**src/rtl/uart_rx_clk_div_pkg.sv**
```systemverilog
// +--------------------------------------------------------------------+
// | uart_rx_clk_pkg : shared types/constants for the UART RX divider   |
// | Rev 1.0                                                            |
// +--------------------------------------------------------------------+
`default_nettype none

package uart_rx_clk_pkg;

  localparam int unsigned RATIO_WIDTH_DEF  = 8;
  localparam int unsigned RATIO_BYPASS_MAX = 1;
  localparam int unsigned RATIO_MIN_DIV    = 2;

  typedef enum logic {
    BYPASS = 1'b0,
    DIVIDE = 1'b1
  } clk_div_state_e;

endpackage

`default_nettype wire

```
**src/rtl/uart_rx_clk_div_clk_mux.sv**
```systemverilog
// +--------------------------------------------------------------------+
// | clk_mux_2to1 : isolated clock select, mapped to a clock-mux cell   |
// | Rev 1.0                                                            |
// +--------------------------------------------------------------------+
`default_nettype none

module clk_mux_2to1 (
  input  logic i_clk0,
  input  logic i_clk1,
  input  logic i_sel,
  output logic o_clk
);

  assign o_clk = i_sel ? i_clk1 : i_clk0;

endmodule

`default_nettype wire

```
**src/rtl/uart_rx_clk_div.sv**
```systemverilog
// +--------------------------------------------------------------------+
// | uart_rx_clk_div : integer divider producing the UART RX clock      |
// | Rev 1.0                                                            |
// +--------------------------------------------------------------------+
`default_nettype none

module uart_rx_clk_div
  import uart_rx_clk_pkg::*;
#(
  parameter int unsigned RATIO_WIDTH = RATIO_WIDTH_DEF
) (
  input  logic                   i_ref_clk,
  input  logic                   i_rst,
  input  logic                   i_clk_en,
  input  logic [RATIO_WIDTH-1:0] i_div_ratio,
  output logic                   o_div_clk,
  output logic                   o_div_tick
);

  localparam logic [RATIO_WIDTH-1:0] c_ONE       = RATIO_WIDTH'(1);
  localparam logic [RATIO_WIDTH-1:0] c_RATIO_MIN = RATIO_WIDTH'(RATIO_MIN_DIV);

  clk_div_state_e         state_q, state_d;
  logic [RATIO_WIDTH-1:0] cnt_q, cnt_d;
  logic [RATIO_WIDTH-1:0] n_lat_q, n_lat_d;
  logic                   div_q, div_d;

  logic [RATIO_WIDTH-1:0] w_cnt_next;
  logic                   w_ratio_ok;
  logic                   w_in_div;
  logic                   w_ref_gated;

  assign w_ratio_ok = (i_div_ratio >= c_RATIO_MIN);

  always_ff @(posedge i_ref_clk or posedge i_rst) begin
    if (i_rst) begin
      state_q <= BYPASS;
      cnt_q   <= '0;
      n_lat_q <= '0;
      div_q   <= 1'b0;
    end else begin
      state_q <= state_d;
      cnt_q   <= cnt_d;
      n_lat_q <= n_lat_d;
      div_q   <= div_d;
    end
  end

  always_comb begin
    state_d    = state_q;
    cnt_d      = cnt_q;
    n_lat_d    = n_lat_q;
    div_d      = div_q;
    w_cnt_next = (cnt_q == n_lat_q - c_ONE) ? '0 : cnt_q + c_ONE;
    case (state_q)
      BYPASS: begin
        if (i_clk_en && w_ratio_ok) begin
          state_d = DIVIDE;
          n_lat_d = i_div_ratio;
          cnt_d   = '0;
          div_d   = 1'b1;
        end
      end
      DIVIDE: begin
        // Enable drop leaves at once; ratio changes only land on a period boundary.
        if (!i_clk_en) begin
          state_d = BYPASS;
          cnt_d   = '0;
          div_d   = 1'b0;
        end else begin
          cnt_d = w_cnt_next;
          div_d = (w_cnt_next < (n_lat_q >> 1));
          if (w_cnt_next == '0) begin
            if (w_ratio_ok) begin
              n_lat_d = i_div_ratio;
            end else begin
              state_d = BYPASS;
              cnt_d   = '0;
              div_d   = 1'b0;
            end
          end
        end
      end
    endcase
  end

  assign w_in_div    = (state_q == DIVIDE);
  // Reset forces the bypassed clock low as well as the divided one.
  assign w_ref_gated = i_ref_clk & ~i_rst;

  clk_mux_2to1 u_clk_mux (
    .i_clk0 (w_ref_gated),
    .i_clk1 (div_q),
    .i_sel  (w_in_div),
    .o_clk  (o_div_clk)
  );

  assign o_div_tick = w_in_div ? (cnt_q == '0) : (i_clk_en & ~i_rst);

endmodule

`default_nettype wire

```
**config.mk**
```make
export PLATFORM = ihp-sg13g2
export DESIGN_NAME = uart_rx_clk_div
export DESIGN_NICKNAME = d
export VERILOG_FILES = /design/src/rtl/uart_rx_clk_div_pkg.sv /design/src/rtl/uart_rx_clk_div_clk_mux.sv /design/src/rtl/uart_rx_clk_div.sv
export SDC_FILE = /design/constraint.sdc
export NUM_CORES = 1
export LEC_CHECK = 0
export ABC_AREA = 1
export ABC_CLOCK_PERIOD_IN_PS = 2450
export BUFFER_PORTS_ARGS = -buffer_cell sg13g2_buf_2
export CORE_MARGIN = 22
export CORE_UTILIZATION = 42
export CTS_CLUSTER_SIZE = 4
export DETAILED_ROUTE_END_ITERATION = 8
export PLACE_DENSITY_LB_ADDON = 0.1
export SLEW_MARGIN = 5
export SYNTH_ARGS = -nofsm -noshare
export SYNTH_HDL_FRONTEND = slang
export SYNTH_HIERARCHICAL = 1
export SYNTH_SLANG_ARGS = --single-unit
```
**constraint.sdc**
```tcl
create_clock -name i_ref_clk -period 2.45 [get_ports i_ref_clk]
set_clock_uncertainty 0.05 [all_clocks]
set_input_delay 0.49 -clock i_ref_clk [delete_from_list [all_inputs] [get_ports i_ref_clk]]
set_output_delay 0.49 -clock i_ref_clk [all_outputs]
set_load 0.005 [all_outputs]
```
**ihp-sg13g2_excerpts/config.mk**
```make
# Excerpt of ihp-sg13g2/config.mk
# A value set with ?= is a default, which the design's own settings replace.
export DONT_USE_CELLS += \
sg13g2_lgcp_1 \
sg13g2_sighold \
sg13g2_slgcp_1 \
sg13g2_dfrbp_2
export MIN_ROUTING_LAYER    ?= Metal2
export MAX_ROUTING_LAYER    ?= Metal5
```
**ihp-sg13g2_excerpts/tech.lef**
```lef
# Excerpt of ihp-sg13g2/lef/sg13g2_tech.lef
LAYER Metal1
  TYPE ROUTING ;
  DIRECTION HORIZONTAL ;
  PITCH 0.42 ;
  WIDTH 0.16 ;
END Metal1
LAYER Metal2
  TYPE ROUTING ;
  DIRECTION VERTICAL ;
  PITCH 0.48 ;
  WIDTH 0.20 ;
END Metal2
LAYER Metal3
  TYPE ROUTING ;
  DIRECTION HORIZONTAL ;
  PITCH 0.42 ;
  WIDTH 0.20 ;
END Metal3
LAYER Metal4
  TYPE ROUTING ;
  DIRECTION VERTICAL ;
  PITCH 0.48 ;
  WIDTH 0.20 ;
END Metal4
LAYER Metal5
  TYPE ROUTING ;
  DIRECTION HORIZONTAL ;
  PITCH 0.42 ;
  WIDTH 0.20 ;
END Metal5
# Excerpt of ihp-sg13g2/lef/sg13g2_stdcell.lef
SITE CoreSite
  CLASS CORE ;
  SIZE 0.48 BY 3.78 ;
END CoreSite
```
**ihp-sg13g2_excerpts/setRC.tcl**
```tcl
# Excerpt of ihp-sg13g2/setRC.tcl
# kohm/um and pF/um, for estimates until the routed wires are extracted.
set_layer_rc -layer Metal2 -resistance 2.53519E-03 -capacitance 1.69121E-04
set_layer_rc -layer Metal3 -resistance 1.54329E-03 -capacitance 1.82832E-04
set_layer_rc -layer Metal4 -resistance 6.31424E-04 -capacitance 1.66454E-04
set_layer_rc -layer Metal5 -resistance 6.84051E-04 -capacitance 8.57431E-05
set_wire_rc -signal -resistance 2.07259E-03 -capacitance 1.73072E-04
set_wire_rc -clock -resistance 2.48603E-03 -capacitance 1.44812E-04
```
**ihp-sg13g2_excerpts/cells.lib**
```liberty
/* An excerpt, not the whole library; the values are those that the flow read. It holds, for a
   selection of cell families, the type with the most instances after synthesis of the first run.
   The tables are samples, cut to their first index points. Other cells, attributes and tables are
   omitted. */
/* ihp-sg13g2/lib/sg13g2_stdcell_typ_1p20V_25C.lib */
library (sg13g2_stdcell_typ_1p20V_25C) {
  delay_model : table_lookup;
  capacitive_load_unit (1,pf);
  leakage_power_unit : "1pW";
  time_unit : "1ns";
  voltage_unit : "1V";
  nom_temperature : 25;
  nom_voltage : 1.2;
  operating_conditions (sg13g2_stdcell_typ_1p20V_25C) {
    process : 1;
    temperature : 25;
    voltage : 1.2;
  }
  power_lut_template (POWER_7x7ds1) {
    variable_1 : input_transition_time;
    variable_2 : total_output_net_capacitance;
  }
  cell (sg13g2_inv_1) {
    area : 5.4432;
    cell_leakage_power : 63.0032;
    pin (Y) {
      direction : "output";
      function : "!(A)";
    }
    pin (A) {
      direction : "input";
      capacitance : 0.00286745;
      rise_capacitance : 0.0029192;
      fall_capacitance : 0.00281571;
    }
  }
  cell (sg13g2_nand2_1) {
    area : 7.2576;
    cell_leakage_power : 81.2456;
    pin (Y) {
      direction : "output";
      function : "!(A*B)";
      internal_power () {
        related_pin : "B";
        rise_power (POWER_7x7ds1) {
          index_1 ("0.0186, 0.0966");
          index_2 ("0.001, 0.0234, 0.039");
          values ( \
            "0.00191815, 0.00206323, 0.00203896", \
            "0.00176814, 0.00192937, 0.00193448" \
          );
        }
      }
    }
    pin (A) {
      direction : "input";
      capacitance : 0.00288593;
      rise_capacitance : 0.00292764;
      fall_capacitance : 0.00284422;
    }
    pin (B) {
      direction : "input";
      capacitance : 0.00297812;
      rise_capacitance : 0.00309603;
      fall_capacitance : 0.0028602;
    }
  }
  cell (sg13g2_nor2_1) {
    area : 7.2576;
    cell_leakage_power : 82.9235;
    pin (Y) {
      direction : "output";
      function : "!(A+B)";
      internal_power () {
        related_pin : "B";
        rise_power (POWER_7x7ds1) {
          index_1 ("0.0186, 0.0966");
          index_2 ("0.001, 0.0234");
          values ( \
            "0.00214703, 0.00254861", \
            "0.00206685, 0.00230515" \
          );
        }
      }
    }
    pin (A) {
      direction : "input";
      capacitance : 0.00304068;
      rise_capacitance : 0.00301218;
      fall_capacitance : 0.00306918;
    }
    pin (B) {
      direction : "input";
      capacitance : 0.00291906;
      rise_capacitance : 0.00299277;
      fall_capacitance : 0.00284534;
    }
  }
}
```
Cells and area after synthesis of the first run, for the excerpt's cell types
Instances and area: nand2_1 (count 46, area 333.8 um2); inv_1 (count 26, area 141.5 um2); nor2_1 (count 23, area 166.9 um2); types not in the excerpt (18) (count 90, area 1651.1 um2); total (count 185, area 2293.4 um2).

==> results.json, run 1 <==
{
  "cts_hold_buf": 0,
  "grt_start_max_net_pins": 9,
  "syn_area_um2": 2290,
  "yosys.area_share.simple_pct": 33.7,
  "final_common_cell": "nand2_1",
  "finalCriticalPeriod_ns": 2.12,
  "cts_setup_buffers": 0,
  "ys_warn_count": 4,
  "finalSetupViolations": 0,
  "vias": 1236,
  "max_freq_mhz": 477,
  "most-common-layout-cells": "46 x nand2_1, 28 x inv_1, 23 x nor2_1, 18 x dfrbpq_1, 15 x o21ai_1",
  "synthMuxAreaShare_pct": 0.791,
  "rsz0062_at_grt": "no",
  "fp-row-count": 19,
  "io_pins": 13,
  "tightest_slew_ns": 0.248,
  "synth-compound-area-share_pct": 12.3,
  "synth_comb_area_leader": "simple AND/OR/NAND/NOR gates",
  "report.final.slew_viol_count": 0,
  "setup_tns_ns": 0,
  "finalCritPeriodShare_pct": 86.5,
  "gr-total-overflow": 0,
  "synth_xor_area_share_pct": 5.70,
  "path_max_fanout": 2,
  "path_class": "clk2out",
  "leakagePower_nw": 181,
  "synth_cell_type_count": 21,
  "num-fill-cells": 332,
  "diodes": 0,
  "start_kind": "clock port",
  "drt-pass1-iter-count": 4,
  "worstPathArrival_ns": 1.58,
  "status": "complete, no violations",
  "taps": 0,
  "ir_drop_uv": 2910,
  "finalHoldViolations": 0,
  "drv_fanout": 0,
  "placed_cells": 199,
  "grt_pass1_vias": 1263,
  "ant_nets": 0,
  "final_cells": 209,
  "grtUsageTotal_pct": 4.90,
  "whs_path_depth": 2,
  "maxCapViolations": 0,
  "die_y_um": 118,
  "synthesis.nets": 196,
  "regArea_um2": 882,
  "gp_congestion": 0.505,
  "hold_end": "cnt_q[5]",
  "dieArea_um2": 13900,
  "r2r_slack_ns": 0.35,
  "start_util_pct": 43.5,
  "netlist_instances": 185,
  "end_kind": "primary output",
  "reg2reg_to": "n_lat_q[0]",
  "nets": 220,
  "min_from": "cnt_q[5]",
  "grt_first_pass_wirelength_mm": 7.45,
  "multi_input_area_um2": 1200,
  "area_growth_pct": 9.57,
  "fp.dieW_um": 118,
  "min_path_type": "reg2reg",
  "core_um2": 5270,
  "drive_gt1_share_pct": 14.8,
  "drtIter0Drc": 81,
  "synth-seq-cells": 18,
  "syn_area_per_cell_um2": 12.4,
  "wirelength_mm": 4.31,
  "via_per_inst": 5.91,
  "cts_resized": 0,
  "insertion_delay_ns": 0.27,
  "p_per_area_nw_per_um2": 319,
  "ys_seq_area_share_pct": 38.5,
  "dp_hpwl_mm": 3.45,
  "max_slew_margin_pct": 90.1,
  "ys.flop_type": "dfrbpq_1",
  "reg2regPathDepth": 15,
  "route.detailed.drc": 0,
  "antenna_found_initial": 0,
  "wire_per_inst_um": 20.6,
  "critPathRequiredTime_ns": 1.91,
  "io_buffers": 12,
  "rr_startpoint": "n_lat_q[1]",
  "clk_pin_slew_ns": 0.04,
  "cts_tree": "done"
}
-- flip-flops by register name, summed over array words and instances, names as in the netlist --
register	count
cnt_q	8
div_q	1
n_lat_q	8
state_q	1
-- cell usage after synthesis, types with 2 or more instances --
cell type / number / area (um2)
buf_4: 2 / 29.0
a21o_1: 2 / 25.4
o21ai_1: 15 / 136
a21oi_1: 12 / 109
nor4_1: 2 / 21.8
nor2b_1: 2 / 18.1
nor2_2: 3 / 32.7
nand2_2: 6 / 65.3
xnor2_1: 8 / 116
dfrbpq_1: 18 / 882
nand2_1: 46 / 334
inv_2: 2 / 14.5
nor2_1: 23 / 167
inv_1: 26 / 142
nand3_1: 9 / 81.6
nand4_1: 4 / 43.5
-- stage by stage --
| stage | hold WS, ns | total power [mW] | instance area [um2] | worst slack [ns] | utilization (%) |
|---|---|---|---|---|---|
| after detailed placement | 0.236 | 0.603 | 2390 | 0.390 | 45.2 |
| final | 0.245 | 0.802 | 2510 | 0.331 | 47.6 |
| after global placement | 0.238 | 0.602 | 2390 | 0.430 | 45.2 |
| after CTS | 0.251 | 0.808 | 2510 | 0.328 | 47.6 |
| after global routing | 0.280 | 0.849 | 2510 | 0.143 | 47.6 |
| after floorplan | 0.218 | 0.567 | 2290 | 0.549 | - |
-- cell families (layout without fill, tap and decap cells) --
kind of cell / Yosys count / after routing
flip-flops: 18 / 18
multiplexers: 1 / 1
buffers and inverters: 31 / 55
XOR/XNOR: 9 / 9
AND/OR/NAND/NOR: 96 / 96
AO/OA/AOI/OAI: 30 / 30
-- worst max-delay path, cell delays in order --
cell     delay (ns)
buf_4          0.06
buf_4          0.06
nor2b_1        0.07
nand2_2        0.04
nand2_2        0.04
buf_2          0.08
-- layer usage --
layer	part of all wire (%)	track usage (%)	vias to the layer above	wire, um
Metal1	-	-	647	-
Metal2	50	11.9	558	2150
Metal3	47	8.19	31	2030
Metal4	3.0	0	0	130
Metal5	0	0	-	0
-- power breakdown --
part,internal (mW),switching (mW),total (mW)
clock network,0.131,0.0844,0.216
logic,0.0511,0.0775,0.129
registers,0.435,0.0218,0.457
total,0.618,0.184,0.802
-- worst max-delay path by stage --
stage / end / from
2_1_floorplan: o_div_clk / i_ref_clk
3_3_place_gp: n_lat_q[0] / n_lat_q[1]
3_5_place_dp: n_lat_q[0] / n_lat_q[1]
4_1_cts: o_div_clk / i_ref_clk
5_1_grt: n_lat_q[1] / n_lat_q[1]
6_report: o_div_clk / i_ref_clk
-- layout make-up --
class | instances | area share [%]
multi-input cells | 136 | 47.9
flip-flops and latches | 18 | 35.1
inverters | 28 | 6.21
repair buffers | 16 | 5.42
clock buffers | 9 | 4.98
clock inverters | 2 | 0.433
Note: power is estimated with default switching activity, not from simulation.
==> inputs of run 2 (changes only) <==
--- a/config.mk
+++ b/config.mk
@@ -7,11 +7,11 @@
 export LEC_CHECK = 0
 export ABC_AREA = 1
 export ABC_CLOCK_PERIOD_IN_PS = 2450
-export BUFFER_PORTS_ARGS = -buffer_cell sg13g2_buf_2
 export CORE_MARGIN = 22
 export CORE_UTILIZATION = 42
 export CTS_CLUSTER_SIZE = 4
 export DETAILED_ROUTE_END_ITERATION = 8
+export DONT_BUFFER_PORTS = 1
 export PLACE_DENSITY_LB_ADDON = 0.1
 export SLEW_MARGIN = 5
 export SYNTH_ARGS = -nofsm -noshare
==> run 2 against run 1 <==
Effect of this change: combinational power decreased by 9%; critical path depth shrank 1; setup slack gained 0.072 ns; sequential cell count unchanged; via count shrank 6.5%; die area unchanged; critical endpoint unchanged.
==> results.json, run 2 (synthesis gave the netlist of run 1 again) <==
{
  "dp_hpwl_mm": 3.30,
  "worstPathArrival_ns": 1.51,
  "insertion_delay_ns": 0.26,
  "fin_util_pct": 45.4,
  "cts_resized": 0,
  "max_stage_delay_ns": 0.07,
  "wirelength_mm": 4.11,
  "io_pins": 13,
  "ant_nets": 0,
  "leakagePower_nw": 187,
  "path_class": "clk2out",
  "drt-pass1-iter-count": 4,
  "drv_fanout": 0,
  "critPathRequiredTime_ns": 1.91,
  "finalSetupViolations": 0,
  "grt_first_pass_wirelength_mm": 7.21,
  "grt_pass1_vias": 1209,
  "num-fill-cells": 334,
  "io_buffers": 0,
  "ir_drop_uv": 4220,
  "report.final.slew_viol_count": 0,
  "cpLargestDelayFamily": "simple AND/OR/NAND/NOR gates",
  "diodes": 0,
  "max_slew_margin_pct": 90.3,
  "gr-total-overflow": 0,
  "antenna_found_initial": 0,
  "cts_hold_buf": 0,
  "setup_tns_ns": 0,
  "cts_setup_buffers": 0,
  "taps": 0,
  "gp_congestion": 0.509,
  "maxCapViolations": 0,
  "grt_start_max_net_pins": 9,
  "metal3WireLength_mm": 1.96,
  "core_um2": 5270,
  "wire_per_inst_um": 21.0,
  "tightest_slew_ns": 0.244,
  "power.total_mw": 0.787,
  "finalHoldViolations": 0,
  "drtIter0Drc": 40,
  "dieArea_um2": 13900,
  "fp.dieW_um": 118,
  "final_common_cell": "nand2_1",
  "min_path_type": "reg2reg",
  "grtUsageTotal_pct": 4.63,
  "start_util_pct": 43.5,
  "nets": 207,
  "reg.largest.list": "cnt_q x8, n_lat_q x8",
  "fp-row-count": 19,
  "drive_gt1_share_pct": 9.69,
  "p_per_area_nw_per_um2": 328,
  "drt-metal2-wl_mm": 2.11,
  "area_growth_pct": 4.51,
  "slowest_stage": "buf_4",
  "crit_chain": "buf_4 -> buf_4 -> nor2b_1 -> nand2_2 -> nand2_2",
  "path_max_fanout": 2,
  "via_per_inst": 5.90,
  "most-common-layout-cells": "46 x nand2_1, 28 x inv_1, 23 x nor2_1, 18 x dfrbpq_1, 15 x o21ai_1",
  "status": "complete, no violations",
  "metal4_length_um": 38,
  "cts_tree": "done",
  "start_kind": "clock port",
  "vias": 1156,
  "clk_pin_slew_ns": 0.04,
  "cp_num_buf_inv": 2,
  "route.detailed.drc": 0,
  "rsz0062_at_grt": "no",
  "die_y_um": 118,
  "end_kind": "primary output"
}
-- run 2: changes by cell type in the layout (fill, tap and decap cells not counted), sizes merged --
cell and delta:
buf -13
-- run 2: where the power goes --
group / internal, mW / switching, mW / total (mW)
clock network: 0.129 / 0.0812 / 0.211
logic: 0.0453 / 0.0730 / 0.118
registers: 0.435 / 0.0220 / 0.457
-- run 2: metrics by stage --
| step | instance area, um2 | setup WS, ns | cells | hold WS, ns |
|---|---|---|---|---|
| global placement | 2270 | 0.514 | 186 | 0.237 |
| detailed placement | 2270 | 0.485 | 186 | 0.242 |
| global route | 2400 | 0.213 | 196 | 0.267 |
| CTS | 2400 | 0.395 | 196 | 0.254 |
| finish | 2400 | 0.404 | 196 | 0.256 |
| floorplan | 2290 | 0.549 | 185 | 0.218 |
-- run 2: final timing paths --
| path | slack [ns] | from | to | cells past startpoint |
|---|---|---|---|---|
| min in group asynchronous | 0.40 | i_rst | cnt_q[5] | 1 |
| max reg2reg | 0.45 | n_lat_q[1] | n_lat_q[0] | 14 |
| min reg2reg | 0.26 | cnt_q[5] | cnt_q[5] | 2 |
| min | 0.26 | cnt_q[5] | cnt_q[5] | 2 |
| max in group asynchronous | 1.65 | i_rst | cnt_q[0] | 2 |
| max | 0.40 | i_ref_clk | o_div_clk | 5 |
-- run 2: final cells by class --
type	instances	area (um2)	share of cell area, %
multi-input combinational	136	1200	50.2
timing repair buffer	4	29.0	1.21
clock buffer	8	116	4.84
clock inverter	2	10.9	0.454
inverter	28	156	6.51
sequential	18	882	36.8
-- run 2: per-layer routing --
layer,up-vias,share of wire (%),GRT usage (%)
Metal4,2,0.92,0
Metal3,18,48,7.62
Metal2,517,51,11.3
Metal1,619,-,-
Metal5,-,0.17,0
-- run 2: worst register-to-register path: cells and delay by family (launching register included) --
| kind | cells | stage delay (ns) |
|---|---|---|
| XOR/XNOR | 1 | 0.06 |
| AO/OA/AOI/OAI | 2 | 0.27 |
| AND/OR/NAND/NOR | 10 | 1.12 |
| buffers and inverters | 1 | 0.17 |
| flip-flops | 1 | 0.21 |
